`config.mk`:
```
export PLATFORM = ihp-sg13g2
export DESIGN_NAME = sr_ff_bank
export DESIGN_NICKNAME = d
export VERILOG_FILES = /design/src/rtl/sr_pkg.sv /design/src/rtl/sr_cell.sv /design/src/rtl/sr_ff_bank.sv
export SDC_FILE = /design/constraint.sdc
export NUM_CORES = 1
export LEC_CHECK = 0
export BUFFER_PORTS_ARGS = -buffer_cell sg13g2_buf_1
export CAP_MARGIN = 20
export CELL_PAD_IN_SITES_DETAIL_PLACEMENT = 0
export CELL_PAD_IN_SITES_GLOBAL_PLACEMENT = 2
export CORE_MARGIN = 18
export CORE_UTILIZATION = 31
export CTS_CLUSTER_DIAMETER = 60
export CTS_CLUSTER_SIZE = 8
export DETAILED_ROUTE_END_ITERATION = 12
export PLACE_DENSITY = 0.85
export SLEW_MARGIN = 20
export SYNTH_ARGS = -nofsm -noshare
export SYNTH_HDL_FRONTEND = slang
export SYNTH_SLANG_ARGS = --single-unit
```
`constraint.sdc`:
```
create_clock -name clk -period 1.1 [get_ports clk]
set_input_delay 0.165 -clock clk [delete_from_list [all_inputs] [get_ports clk]]
set_output_delay 0.165 -clock clk [all_outputs]
set_load 0.1 [all_outputs]
```
`src/rtl/sr_pkg.sv`:
```
// Shared definitions for the SR flip-flop bank.
//   PRI_*   : encodings of the s=r=1 resolution policy.
//   next_q  : next-state of one SR channel for a given policy. Used by the
//             cell RTL so every channel resolves collisions identically.
package sr_pkg;

  localparam int PRI_HOLD = 0;
  localparam int PRI_SET  = 1;
  localparam int PRI_RST  = 2;
  localparam int PRI_TOG  = 3;

  // Next state for one enabled channel. Only 0/1 values are produced from
  // 0/1 inputs, so no policy can introduce X into the register.
  function automatic logic next_q(input logic q, input logic s,
                                  input logic r, input int pri);
    logic res;
    unique case ({s, r})
      2'b00:   res = q;
      2'b01:   res = 1'b0;
      2'b10:   res = 1'b1;
      default: begin
        case (pri)
          PRI_HOLD: res = q;
          PRI_SET:  res = 1'b1;
          PRI_RST:  res = 1'b0;
          PRI_TOG:  res = ~q;
          default:  res = q;
        endcase
      end
    endcase
    return res;
  endfunction

endpackage

```
`src/rtl/sr_cell.sv`:
```
// One SR channel: the state flop plus its sticky conflict flag.
// Ports:
//   clk, rst_n : clock, synchronous active-low reset
//   en         : update enable for q
//   s, r       : set / reset request
//   hit        : this channel saw s=r=1 while enabled (computed by the top)
//   clr_flags  : reload the sticky flag from hit instead of accumulating
//   q          : registered state
//   conflict   : sticky collision flag
module sr_cell
  import sr_pkg::*;
#(
  parameter int   PRIORITY = PRI_SET,
  parameter logic RST_VAL  = 1'b0
) (
  input  logic clk,
  input  logic rst_n,
  input  logic en,
  input  logic s,
  input  logic r,
  input  logic hit,
  input  logic clr_flags,
  output logic q,
  output logic conflict
);

  logic q_reg, q_next;
  logic conflict_reg, conflict_next;

  always_comb begin
    q_next = en ? next_q(q_reg, s, r, PRIORITY) : q_reg;
    // A collision in the clearing cycle replaces the old flag, so it is not lost.
    conflict_next = clr_flags ? hit : (conflict_reg | hit);
  end

  always_ff @(posedge clk) begin
    if (!rst_n) begin
      q_reg        <= RST_VAL;
      conflict_reg <= 1'b0;
    end else begin
      q_reg        <= q_next;
      conflict_reg <= conflict_next;
    end
  end

  assign q        = q_reg;
  assign conflict = conflict_reg;

endmodule

```
`src/rtl/sr_ff_bank.sv`:
```
// Bank of WIDTH independent clocked SR flip-flops with deterministic
// s=r=1 resolution, sticky per-channel conflict flags and a saturating
// count of cycles in which any channel collided.
// Ports:
//   clk, rst_n     : clock, synchronous active-low reset
//   en             : update enable; 0 holds q and suppresses conflict capture
//   s, r           : per-channel set / reset
//   clr_flags      : clear conflict flags and counter (new hits still land)
//   q, qb          : registered state and its combinational complement
//   conflict       : sticky per-channel collision flags
//   conflict_pulse : one-cycle strobe after any channel collided
//   conflict_cnt   : saturating count of collision cycles
module sr_ff_bank
  import sr_pkg::*;
#(
  parameter int               WIDTH    = 8,
  parameter int               PRIORITY = PRI_SET,
  parameter logic [WIDTH-1:0] RST_VAL  = '0,
  parameter int               CNT_W    = 8
) (
  input  logic             clk,
  input  logic             rst_n,
  input  logic             en,
  input  logic [WIDTH-1:0] s,
  input  logic [WIDTH-1:0] r,
  input  logic             clr_flags,
  output logic [WIDTH-1:0] q,
  output logic [WIDTH-1:0] qb,
  output logic [WIDTH-1:0] conflict,
  output logic             conflict_pulse,
  output logic [CNT_W-1:0] conflict_cnt
);

  if (PRIORITY < PRI_HOLD || PRIORITY > PRI_TOG) begin : g_bad_priority
    $error("sr_ff_bank: PRIORITY must be in 0..3");
  end

  // Collisions only count while enabled.
  logic [WIDTH-1:0] hit;
  logic             any_hit;

  assign hit     = {WIDTH{en}} & s & r;
  assign any_hit = |hit;

  for (genvar gi = 0; gi < WIDTH; gi++) begin : g_cell
    sr_cell #(
      .PRIORITY (PRIORITY),
      .RST_VAL  (RST_VAL[gi])
    ) u_cell (
      .clk       (clk),
      .rst_n     (rst_n),
      .en        (en),
      .s         (s[gi]),
      .r         (r[gi]),
      .hit       (hit[gi]),
      .clr_flags (clr_flags),
      .q         (q[gi]),
      .conflict  (conflict[gi])
    );
  end

  assign qb = ~q;

  logic             pulse_reg;
  logic [CNT_W-1:0] cnt_reg, cnt_next;

  // Any number of simultaneous channel hits adds exactly one; the count
  // sticks at all-ones rather than wrapping.
  always_comb begin
    cnt_next = cnt_reg;
    if (clr_flags) begin
      cnt_next = any_hit ? CNT_W'(1) : '0;
    end else if (any_hit && cnt_reg != {CNT_W{1'b1}}) begin
      cnt_next = cnt_reg + CNT_W'(1);
    end
  end

  always_ff @(posedge clk) begin
    if (!rst_n) begin
      pulse_reg <= 1'b0;
      cnt_reg   <= '0;
    end else begin
      pulse_reg <= any_hit;
      cnt_reg   <= cnt_next;
    end
  end

  assign conflict_pulse = pulse_reg;
  assign conflict_cnt   = cnt_reg;

endmodule

```
==> results by group, run 1 <==
Routing
  • First-pass DRT Iterations: 4
  • Drt total wl: 5090 um
  • Post-route DRC: 0
  • Routed vias: 1186
  • Initial DRC count: 47
  • DR vias/cell: 5.13
  • Post-route antenna net violation count: 0
  • WL per Instance: 22.0 um

Synth
  • Seq cells post-synth: 25
  • Post-synth cell types: 24
  • Synth top area share: 50.5%
  • Post-synthesis cell area: around 0.0024 mm2
  • Most numerous cell in the Yosys netlist: dfrbpq_1
  • Dominant cell type by area after synthesis: dfrbpq_1
  • Post-Syn Area per Cell: between 15 and 20 um2
  • Area contributors post-synth: dfrbpq_1 51%, buf_1 6.0%, a22oi_1 5.4%
  • Main synth FF type: dfrbpq_1
  • Commonest cells post-synth: 25 x dfrbpq_1, 20 x buf_1, 16 x nor2_1
  • Post-synthesis sequential area ratio: between 50% and 60%
  • Post-Synthesis Cells: 158
  • Ys Warns: 1

Global route
  • GRT overflow: 0
  • First-pass GRT wire length: 7930 um
  • Initial antenna violation count: 0
  • Total GRT Usage: 4.65%
  • Vias in the first global route: 1260
  • Pin count of the biggest net entering global routing: 9

Status
  • Status: finished clean

Setup path
  • Critical Path RT: 1.16 ns
  • R2R Setup Slk: 0.18 ns
  • CP Data Arrival Time: 0.98 ns
  • Crit path largest cell delay: 0.23 ns
  • Worst Setup Start Kind: flop
  • CP Cell Sequence: nand4_1 > nor2_1 > nor3_1 > a221oi_1
  • Critical Path End Type: flop
  • CP max stage cell: dfrbpq_2
  • Setup CP Type: flop to flop
  • CP max FO: 6

Clocking
  • Root Buffer: buf_4
  • CTS tree: done
  • Worst skew pair latency: 0.20 ns
  • Clock Sinks: 25
  • # resized after CTS: 0
  • Worst-path clk slew: about 0.050 ns
  • CTS Buf Count: 5
  • H-tree levels: 2
  • Hold buffers post-CTS: 0
  • Postcts setup bufs: 0
  • Max Root-Sink Buffers: 2

Timing
  • Endpoints failing hold: 0
  • Relative slew slack: ~91%
  • Final setup TNS: 0 ns
  • Final min period: 0.921 ns
  • Worst Skew: roughly 0.0066 ns
  • Fmax: between 1 and 1.5 GHz
  • Max-fanout violation count: 0
  • RSZ-0062 raised after global routing: false
  • Final setup violation count: 0
  • Crit share post-route: 83.7%
  • Max-slew violations: 0
  • Slew @ Worst Pin: 0.218 ns

Power
  • VDD IR max: 3500 uV
  • Pwr Density: 653 mW/mm2
  • Final Power: 1990 uW
  • Leakage: 0.292 uW

Floorplanning
  • Chip Width: between 100 and 150 um
  • DIE AREA: 0.0155 mm2
  • Initial core utilization: about a third
  • Num rows: 23
  • Ports: 53
  • Core Region: 0.00764 mm2
  • Die Y: about 120 um
  • Tap cells: 0

Job
  • Max-cap viol count: 0

Min path
  • Worst min path class: input pin to flop

Placed design
  • PortBufs: 52
  • GP Congestion: 0.516
  • DP HPWL: 4180 um

Finish
  • Share of layout cells above drive strength 1: 22.1%
  • Diode count: 0
  • Final net count: 250
  • Layout area overhead: 25.8%
==> layer usage <==
layer	track usage [%]	vias to the layer above	wire length, um
Metal3	7.36	10	2260
Metal1	-	669	-
Metal2	11.8	507	2760
Metal4	0	0	71
Metal5	0	-	0
==> worst max-delay path: cells and delay by family (launching register included) <==
kind | cells | cell delay, ns
simple gates | 3 | 0.44
flops | 1 | 0.23
compound gates | 1 | 0.12
==> logic make-up after synthesis <==
kind of cell           after synthesis  synth area share (%)
and+or+nand+nor                     66                  25.7
buffers and inverters               34                  9.66
AOI/OAI and AO/OA                   30                  12.3
DFF                                 25                  50.5
muxes                                2                  1.50
other                                1                 0.299
==> cell usage in the layout (no fill, tap or decap), types with 2 or more instances in the layout <==
cell and count:
buf_2 33, buf_1 30, tiehi 25, dfrbpq_1 17
nor2_1 16, inv_1 15, a21oi_1 12, nand2_1 12
a22oi_1 12, nand3_1 10, nand2b_1 10, dfrbpq_2 8
nand4_1 5, o21ai_1 5, buf_4 5, and2_1 3
and4_1 2, nor3_2 2, nor4_2 2, mux2_1 2
==> layout make-up <==
class / instances / area (um2)
Clock inverter: 3 / 16.3
Fill cell: 515 / 4590
Timing Repair Buffer: 63 / 517
Tie cell: 25 / 181
Multi-Input combinational cell: 98 / 958
Clock buffer: 5 / 72.6
Sequential cell: 25 / 1240
Inverter: 12 / 65.3
==> worst paths after layout <==
kind,from,end,depth (start not counted)
min,r[4],g_cell[4].u_cell.conflict,3
min reg2reg,g_cell[3].u_cell.conflict,g_cell[3].u_cell.conflict,2
max,conflict_cnt[3],conflict_cnt[0],4
max reg2reg,conflict_cnt[3],conflict_cnt[0],4
==> stage by stage <==
stage          std cells  cell area [um2]  utilization, %  setup slack (ns)  hold WS [ns]
4_1_cts              231             3050            39.9             0.178         0.160
3_3_place_gp         223             2960            38.8            0.0630         0.296
3_5_place_dp         223             2960            38.8            0.0627         0.297
5_1_grt              231             3050            39.9            0.0935         0.171
2_1_floorplan        182             2610               -            0.0221         0.274
6_report             231             3050            39.9             0.179         0.171
==> power by group <==
| part | switching (uW) | internal, uW | total, uW |
|---|---|---|---|
| Sequential | 15.6 | 1270 | 1280 |
| Clock | 206 | 176 | 382 |
| Combinational | 259 | 70.0 | 329 |
Power figures use the tool's default switching activity.
==> inputs of run 2 (changes only) <==
--- a/config.mk
+++ b/config.mk
@@ -10,11 +10,11 @@
 export CELL_PAD_IN_SITES_DETAIL_PLACEMENT = 0
 export CELL_PAD_IN_SITES_GLOBAL_PLACEMENT = 2
 export CORE_MARGIN = 18
-export CORE_UTILIZATION = 31
+export CORE_UTILIZATION = 28
 export CTS_CLUSTER_DIAMETER = 60
 export CTS_CLUSTER_SIZE = 8
 export DETAILED_ROUTE_END_ITERATION = 12
-export PLACE_DENSITY = 0.85
+export PLACE_DENSITY = 0.81
 export SLEW_MARGIN = 20
 export SYNTH_ARGS = -nofsm -noshare
 export SYNTH_HDL_FRONTEND = slang
==> constraint.sdc (replaced) <==
create_clock -name clk -period 0.8 [get_ports clk]
set_input_delay 0.12 -clock clk [delete_from_list [all_inputs] [get_ports clk]]
set_output_delay 0.12 -clock clk [all_outputs]
set_load 0.1 [all_outputs]
==> run 2 against run 1 <==
- the flow now finishes with violations (setup timing)
- clock skew is 0.0043 ns lower
- die area is 7.6% higher
- register-to-register slack worse by 0.26 ns
- sequential power is 37% higher
- via count is 13% higher
- final area is 22% higher
- final cell count is 19% higher
- count of clock-buffer cells in the layout stayed put
- setup slack worse by 0.26 ns
- largest power group unchanged
- first-iteration DRC count is 45% lower
- clock power is 38% higher
- wire length is 12% higher
==> results by group, run 2 (synthesis results as in run 1) <==
Global route
  • Total GRT Usage: 4.85% (was 4.65%)
  • Initial antenna violation count: 0 (unchanged)
  • GR peak layer: Metal2 (unchanged)
  • Metal3 Resource Use GR: 7.81% (was 7.36%)
  • GRT overflow: 0 (unchanged)
  • Grt Metal2 use: 12.1% (was 11.8%)
  • Pin count of the biggest net entering global routing: 9 (unchanged)
  • Metal4 Use GR: 0% (unchanged)
  • Vias in the first global route: 1361 (was 1260)
  • First-pass GRT wire length: 8550 um (was 7930 um)

Power
  • Pwr Density: 759 mW/mm2 (was 653 mW/mm2)
  • Leakage: 0.312 uW (was 0.292 uW)
  • VDD IR max: 5590 uV (was 3500 uV)
  • Sequential Power Share: 62.3% (was 64.3%)
  • Internal power: 2150 uW (was 1510 uW)
  • Clock share of power: 18.6% (was 19.2%)
  • Combinational fraction of design power: 19.1% (was 16.5%)
  • Switching share of power: 23.9% (was 24.1%)
  • Psw: 677 uW (was 480 uW)

Finish
  • Share of layout cells above drive strength 1: 23.7% (was 22.1%)
  • Most frequent cells in the layout: 62 x buf_1, 33 x buf_4, 25 x tiehi, 17 x dfrbpq_1 (was 33 x buf_2, 30 x buf_1, 25 x tiehi, 17 x dfrbpq_1, 16 x nor2_1)
  • Design area: 0.00372 mm2 (was 0.00305 mm2)
  • Diode count: 0 (unchanged)
  • Non-Filler Instances: 274 (was 231)
  • Reg area: 0.00124 mm2 (unchanged)
  • Core Util, Final: 44.3% (was 39.9%)
  • Layout area overhead: 53.7% (was 25.8%)
  • Area occupied by multi-input gates: 974 um2 (was 958 um2)
  • Final net count: 293 (was 250)
  • Most common cell after layout, fill and taps aside: buf_1 (was buf_2)
  • Fill count: 538 (was 515)

Status
  • Violated checks: setup timing
  • Status: finished with violations (was finished clean)

Clocking
  • Hold buffers post-CTS: 0 (unchanged)
  • Max Root-Sink Buffers: 2 (unchanged)
  • CTS Buf Count: 5 (unchanged)
  • H-tree levels: 2 (unchanged)
  • Root Buffer: buf_4 (unchanged)
  • CTS tree: done (unchanged)
  • Worst-path clk slew: 0.05 ns (about the same)
  • Clock Sinks: 25 (unchanged)
  • Worst skew pair latency: 0.19 ns (was 0.20 ns)

Routing
  • Wire length on Metal2: 3200 um (was 2760 um)
  • Drt total wl: 5690 um (was 5090 um)
  • WL per Instance: 20.7 um (was 22.0 um)
  • First-pass DRT Iterations: 4 (unchanged)
  • Metal4 routed WL: 46 um (was 71 um)
  • Post-route DRC: 0 (unchanged)
  • Metal3 wire length: 2440 um (was 2260 um)
  • Routed vias: 1343 (was 1186)
  • Initial DRC count: 26 (was 47)
  • DR vias/cell: 4.90 (was 5.13)
  • Post-route antenna net violation count: 0 (unchanged)

Setup path
  • Most used cell, CP: o21ai_1
  • CP Cell Sequence: buf_1 > and4_1 > o21ai_1 > or4_1 > o21ai_1 (was nand4_1 > nor2_1 > nor3_1 > a221oi_1)
  • R2R Setup Slk: -0.08 ns (was 0.18 ns)
  • CP Data Arrival Time: 0.95 ns (was 0.98 ns)
  • Critical path startpoint: conflict_cnt[0] (was conflict_cnt[3])
  • CP max stage cell: dfrbpq_2 (unchanged)
  • Critical Path End Type: flop (unchanged)
  • Critical Path RT: 0.87 ns (was 1.16 ns)
  • Worst Setup Start Kind: flop (unchanged)
  • Crit path largest cell delay: 0.22 ns (was 0.23 ns)
  • CP max FO: 5 (was 6)
  • Reg2reg path depth: 5 (was 4)
  • R2R Path Start: conflict_cnt[0] (was conflict_cnt[3])
  • Setup CP Type: flop to flop (unchanged)

Timing
  • Setup slack after layout: -0.0822 ns (was 0.179 ns)
  • Endpoints failing hold: 0 (unchanged)
  • Relative slew slack: 92.6% (was 91.3%)
  • Final min period: 0.882 ns (was 0.921 ns)
  • Max-fanout violation count: 0 (unchanged)
  • Crit share post-route: 110% (was 83.7%)
  • Fmax: 1.13 GHz (was 1.09 GHz)
  • RSZ-0062 raised after global routing: true (was false)
  • Worst Skew: 0.00231 ns (was 0.00661 ns)
  • Final setup TNS: -0.429 ns (was 0 ns)
  • Max-slew violations: 0 (unchanged)
  • Slew @ Worst Pin: 0.187 ns (was 0.218 ns)
  • Final setup violation count: 8 (was 0)

Placed design
  • Dpl cell area: 0.00346 mm2 (was 0.00296 mm2)
  • DP HPWL: 4740 um (was 4180 um)
  • Cell count after placement: 261 (was 223)
  • GP Congestion: 0.496 (was 0.516)
  • PortBufs: 52 (unchanged)
  • Setup Slack @ Placement: -0.149 ns (was 0.0627 ns)

Floorplanning
  • Die Y: 129 um (was 124 um)
  • Ports: 53 (unchanged)
  • Chip Width: 129 um (was 124 um)
  • Tap cells: 0 (unchanged)
  • Core Region: 0.00840 mm2 (was 0.00764 mm2)
  • Num rows: 24 (was 23)
  • Initial core utilization: 28.8% (was 31.7%)
  • DIE AREA: 0.0167 mm2 (was 0.0155 mm2)

Min path
  • Hold_sp: r[2] (was r[4])
  • Worst min path class: input pin to flop (unchanged)
  • Hold path cells: 4 (was 3)

Job
  • Max-cap viol count: 0 (unchanged)
## run 2: cell count changes in the layout (fill, tap and decap cells not counted), sizes merged
| cell | before | now |
|---|---|---|
| buf | 68 | 111 |
## run 2: metrics by stage
step | total power [uW] | hold slack [ns]
after CTS | 2850 | 0.179
after global routing | 2930 | 0.190
after floorplan | 2140 | 0.229
final | 2830 | 0.186
after global placement | 2310 | 0.296
after detailed placement | 2310 | 0.298
## run 2: cell type report
class                      instances  area share [%]
tie                               25            4.87
multi-input combinational         98            26.2
sequential                        25            33.3
clock inverter                     3           0.438
timing repair buffer             106            31.6
inverter                          12            1.75
clock buffer                       5            1.95
## run 2: per-layer routing
layer,up-vias,part of all wire (%)
Metal1,757,-
Metal2,576,56
Metal3,10,43
Metal4,0,0.81
Metal5,-,0
## run 2: final timing paths
| kind | to |
|---|---|
| min | g_cell[2].u_cell.conflict |
| max | conflict_cnt[3] |
| max reg2reg | conflict_cnt[3] |
| min reg2reg | g_cell[5].u_cell.conflict |
## run 2: critical path, delay by kind of cell, from the launching register on
family	cells	cell delay (ns)
compound gates	2	0.13
flops	1	0.22
simple gates	2	0.33
buf+inv	1	0.09
## run 2: repair_timing
| item | in CTS | in global routing |
|---|---|---|
| hold endpoints to repair | 0 | 0 |
| setup endpoints to repair | 12 | 14 |
| setup buffers | 3 | 4 |
| resized for setup | 8 | 10 |
| pin swaps | 5 | 1 |
## run 2: power groups by stage
stage | combinational, uW | sequential (uW) | clock [uW]
final | 541 | 1760 | 526
after global routing | 575 | 1760 | 593
after CTS | 536 | 1760 | 549
after detailed placement | 526 | 1790 | 0
after global placement | 525 | 1790 | 0
after floorplan | 330 | 1810 | 0
==> inputs of run 3 (changes only) <==
--- a/config.mk
+++ b/config.mk
@@ -5,12 +5,13 @@
 export SDC_FILE = /design/constraint.sdc
 export NUM_CORES = 1
 export LEC_CHECK = 0
+export ABC_AREA = 1
 export BUFFER_PORTS_ARGS = -buffer_cell sg13g2_buf_1
 export CAP_MARGIN = 20
 export CELL_PAD_IN_SITES_DETAIL_PLACEMENT = 0
 export CELL_PAD_IN_SITES_GLOBAL_PLACEMENT = 2
 export CORE_MARGIN = 18
-export CORE_UTILIZATION = 28
+export CORE_UTILIZATION = 27
 export CTS_CLUSTER_DIAMETER = 60
 export CTS_CLUSTER_SIZE = 8
 export DETAILED_ROUTE_END_ITERATION = 12
==> run 3 against run 2 <==
- the flow still finishes with violations (setup timing)
- setup slack worse by 0.14 ns
- largest power group unchanged
- first-iteration DRC count increased by 88%
- largest cell class unchanged
- register-to-register slack worse by 0.14 ns
- highest routed layer unchanged
- non-clock buffer count up 1
- via count fell by 6.2%
- sequential cell count is the same
- synthesized cell count is 1.3% higher
==> results by group, run 3 <==
Status
  • Status: finished with violations (unchanged)
  • Violated checks: setup timing (unchanged)

Floorplanning
  • Initial core utilization: 27.7% (was 28.8%)
  • DIE AREA: 0.0166 mm2 (was 0.0167 mm2)
  • Chip Width: 129 um (about the same)
  • Core Region: 0.00836 mm2 (was 0.00840 mm2)
  • Ports: 53 (unchanged)
  • Num rows: 24 (unchanged)
  • Die Y: 129 um (about the same)
  • Tap cells: 0 (unchanged)

Timing
  • Relative slew slack: 94.2% (was 92.6%)
  • Endpoints failing hold: 0 (unchanged)
  • Setup slack after layout: -0.226 ns (was -0.0822 ns)
  • Final setup violation count: 8 (unchanged)
  • Max-fanout violation count: 0 (unchanged)
  • Worst Skew: 0.00329 ns (was 0.00231 ns)
  • Fmax: 0.975 GHz (was 1.13 GHz)
  • Slew @ Worst Pin: 0.145 ns (was 0.187 ns)
  • Crit share post-route: 128% (was 110%)
  • Final min period: 1.03 ns (was 0.882 ns)
  • RSZ-0062 raised after global routing: true (unchanged)
  • Max-slew violations: 0 (unchanged)

Setup path
  • Crit path largest cell delay: 0.19 ns (was 0.22 ns)
  • Critical Path RT: 0.88 ns (was 0.87 ns)
  • R2R Path Start: conflict_cnt[1] (was conflict_cnt[0])
  • Critical path startpoint: conflict_cnt[1] (was conflict_cnt[0])
  • R2R Setup Slk: -0.23 ns (was -0.08 ns)
  • Setup CP Type: flop to flop (unchanged)
  • CP max FO: 8 (was 5)
  • CP Cell Sequence: nand3_1 > nor3_2 > nand4_1 > nand2_2 > buf_1 > o21ai_1 > a21oi_1 (was buf_1 > and4_1 > o21ai_1 > or4_1 > o21ai_1)
  • Critical Path End Type: flop (unchanged)
  • Worst Setup EP: conflict_cnt[5] (was conflict_cnt[3])
  • Reg2reg path depth: 7 (was 5)
  • R2R Path End: conflict_cnt[5] (was conflict_cnt[3])
  • CP Data Arrival Time: 1.10 ns (was 0.95 ns)
  • Worst Setup Start Kind: flop (unchanged)
  • CP max stage cell: dfrbpq_2 (unchanged)

Power
  • Internal power: 2170 uW (was 2150 uW)
  • Combinational fraction of design power: 20.2% (was 19.1%)
  • Psw: 727 uW (was 677 uW)
  • Pwr Density: 821 mW/mm2 (was 759 mW/mm2)
  • Leakage: 0.319 uW (was 0.312 uW)
  • Sequential Power Share: 61.1% (was 62.3%)
  • Clock share of power: 18.7% (was 18.6%)
  • Switching share of power: 25.1% (was 23.9%)
  • VDD IR max: 12700 uV (was 5590 uV)

Clocking
  • Max Root-Sink Buffers: 2 (unchanged)
  • Worst-path clk slew: 0.05 ns (about the same)
  • Hold buffers post-CTS: 0 (unchanged)
  • Clock Sinks: 25 (unchanged)
  • Root Buffer: buf_4 (unchanged)
  • Worst skew pair latency: 0.20 ns (was 0.19 ns)
  • CTS tree: done (unchanged)
  • H-tree levels: 2 (unchanged)
  • CTS Buf Count: 5 (unchanged)

Global route
  • First-pass GRT wire length: 8200 um (was 8550 um)
  • GRT overflow: 0 (unchanged)
  • Pin count of the biggest net entering global routing: 9 (unchanged)
  • Vias in the first global route: 1319 (was 1361)
  • Initial antenna violation count: 0 (unchanged)
  • Total GRT Usage: 4.68% (was 4.85%)

Placed design
  • PortBufs: 52 (unchanged)
  • GP Congestion: 0.510 (was 0.496)
  • Setup Slack @ Placement: -0.375 ns (was -0.149 ns)
  • DP HPWL: 4220 um (was 4740 um)

Routing
  • Top sig layer: Metal4 (unchanged)
  • Metal4 routed WL: 29 um (was 46 um)
  • Wire length on Metal2: 2900 um (was 3200 um)
  • Metal3 wire length: 2260 um (was 2440 um)
  • WL per Instance: 18.5 um (was 20.7 um)
  • Routed vias: 1260 (was 1343)
  • Drt total wl: 5190 um (was 5690 um)
  • Post-route DRC: 0 (unchanged)
  • Post-route antenna net violation count: 0 (unchanged)
  • Initial DRC count: 49 (was 26)
  • DR vias/cell: 4.50 (was 4.90)
  • First-pass DRT Iterations: 4 (unchanged)

Finish
  • Most common cell after layout, fill and taps aside: buf_1 (unchanged)
  • Diode count: 0 (unchanged)
  • Core Util, Final: 42.1% (was 44.3%)
  • Final net count: 299 (was 293)
  • Layout area overhead: 52.0% (was 53.7%)
  • Share of layout cells above drive strength 1: 21.1% (was 23.7%)
  • Most frequent cells in the layout: 70 x buf_1, 32 x buf_4, 28 x inv_1, 25 x tiehi, 22 x a21oi_1 (was 62 x buf_1, 33 x buf_4, 25 x tiehi, 17 x dfrbpq_1)

Synth
  • Post-Synthesis Cells: 160 (was 158)
  • Main synth FF type: dfrbpq_1 (unchanged)
  • Ys Warns: 1 (unchanged)
  • Post-synthesis cell area: 0.00232 mm2 (was 0.00242 mm2)
  • Synth top area share: 52.8% (was 50.5%)
  • Seq cells post-synth: 25 (unchanged)
  • Commonest cells post-synth: 25 x dfrbpq_1, 25 x inv_1, 23 x a21oi_1, 23 x nand2_1, 17 x buf_1 (was 25 x dfrbpq_1, 20 x buf_1, 16 x nor2_1)
  • Dominant cell type by area after synthesis: dfrbpq_1 (unchanged)
  • Post-synthesis sequential area ratio: 52.8% (was 50.5%)
  • Area contributors post-synth: dfrbpq_1 53%, a21oi_1 9.0%, nand2_1 7.2% (was dfrbpq_1 51%, buf_1 6.0%, a22oi_1 5.4%)
  • Post-synth cell types: 17 (was 24)
  • Post-Syn Area per Cell: 14.5 um2 (was 15.3 um2)

Job
  • Max-cap viol count: 0 (unchanged)

Min path
  • Worst min path class: input pin to flop (unchanged)
[run 3: changes by cell type after synthesis, moves of 5 or more]
cell | before | now
a21oi_1 | 12 | 23
a22oi_1 | 12 | 0
inv_1 | 12 | 25
nand2_1 | 12 | 23
nand2b_1 | 10 | 1
o21ai_1 | 5 | 10
[run 3: how the worst min path moves through the flow]
stage | start | to | slack (ns) | cells after the start
finish | s[0] | g_cell[0].u_cell.q | 0.10 | 3
detailed placement | g_cell[0].u_cell.conflict | g_cell[0].u_cell.conflict | 0.30 | 2
global route | s[0] | g_cell[0].u_cell.q | 0.11 | 3
CTS | s[0] | g_cell[0].u_cell.q | 0.09 | 3
global placement | g_cell[0].u_cell.conflict | g_cell[0].u_cell.conflict | 0.30 | 2
floorplan | s[0] | g_cell[0].u_cell.q | 0.23 | 2
[run 3: cells by family after synthesis]
family / share of synthesized area [%]
and+or+nand+nor: 18.2
buffers and inverters: 13.5
AOI/OAI and AO/OA: 15.1
DFF: 52.8
other: 0.313
[run 3: timing repair]
item,in CTS,in global routing
pin swaps,1,0
resized for setup,3,11
setup buffers,4,1
setup endpoints to repair,11,14
[run 3: layout make-up]
type                    count  area, um2
clock buffers               5       72.6
clock inverters             3       16.3
fillers                   546       4840
inverters                  26        143
multi-input cells          89        797
flip-flops and latches     25       1240
tie cells                  25        181
repair buffers            107       1080
[run 3: per-stage QoR]
step,total power [uW],instance area [um2],setup TNS [ns],cells,hold WS [ns]
after global routing,3010,3520,-2.33,280,0.108
final,2890,3520,-1.61,280,0.103
after global placement,2350,3320,-2.70,267,0.298
after CTS,2920,3460,-1.81,279,0.0929
after floorplan,2180,2500,-2.97,184,0.230
after detailed placement,2360,3320,-3.25,267,0.300
[run 3: power by group through the flow]
stage | Sequential, uW | Combinational (uW) | Clock [uW]
finish | 1770 | 584 | 541
global placement | 1790 | 563 | 0
detailed placement | 1790 | 564 | 0
global route | 1770 | 627 | 618
CTS | 1770 | 583 | 569
floorplan | 1840 | 344 | 0
[run 3: per-layer routing]
metal	track usage, %	vias to the layer above
Metal5	0	-
Metal4	0	0
Metal3	7.39	10
Metal2	11.9	521
Metal1	-	729
[run 3: worst max-delay path: cells and delay by family (launching register included)]
kind            cells  cell delay (ns)
compound gates      2             0.12
buf+inv             1             0.09
flops               1             0.19
simple gates        4             0.51
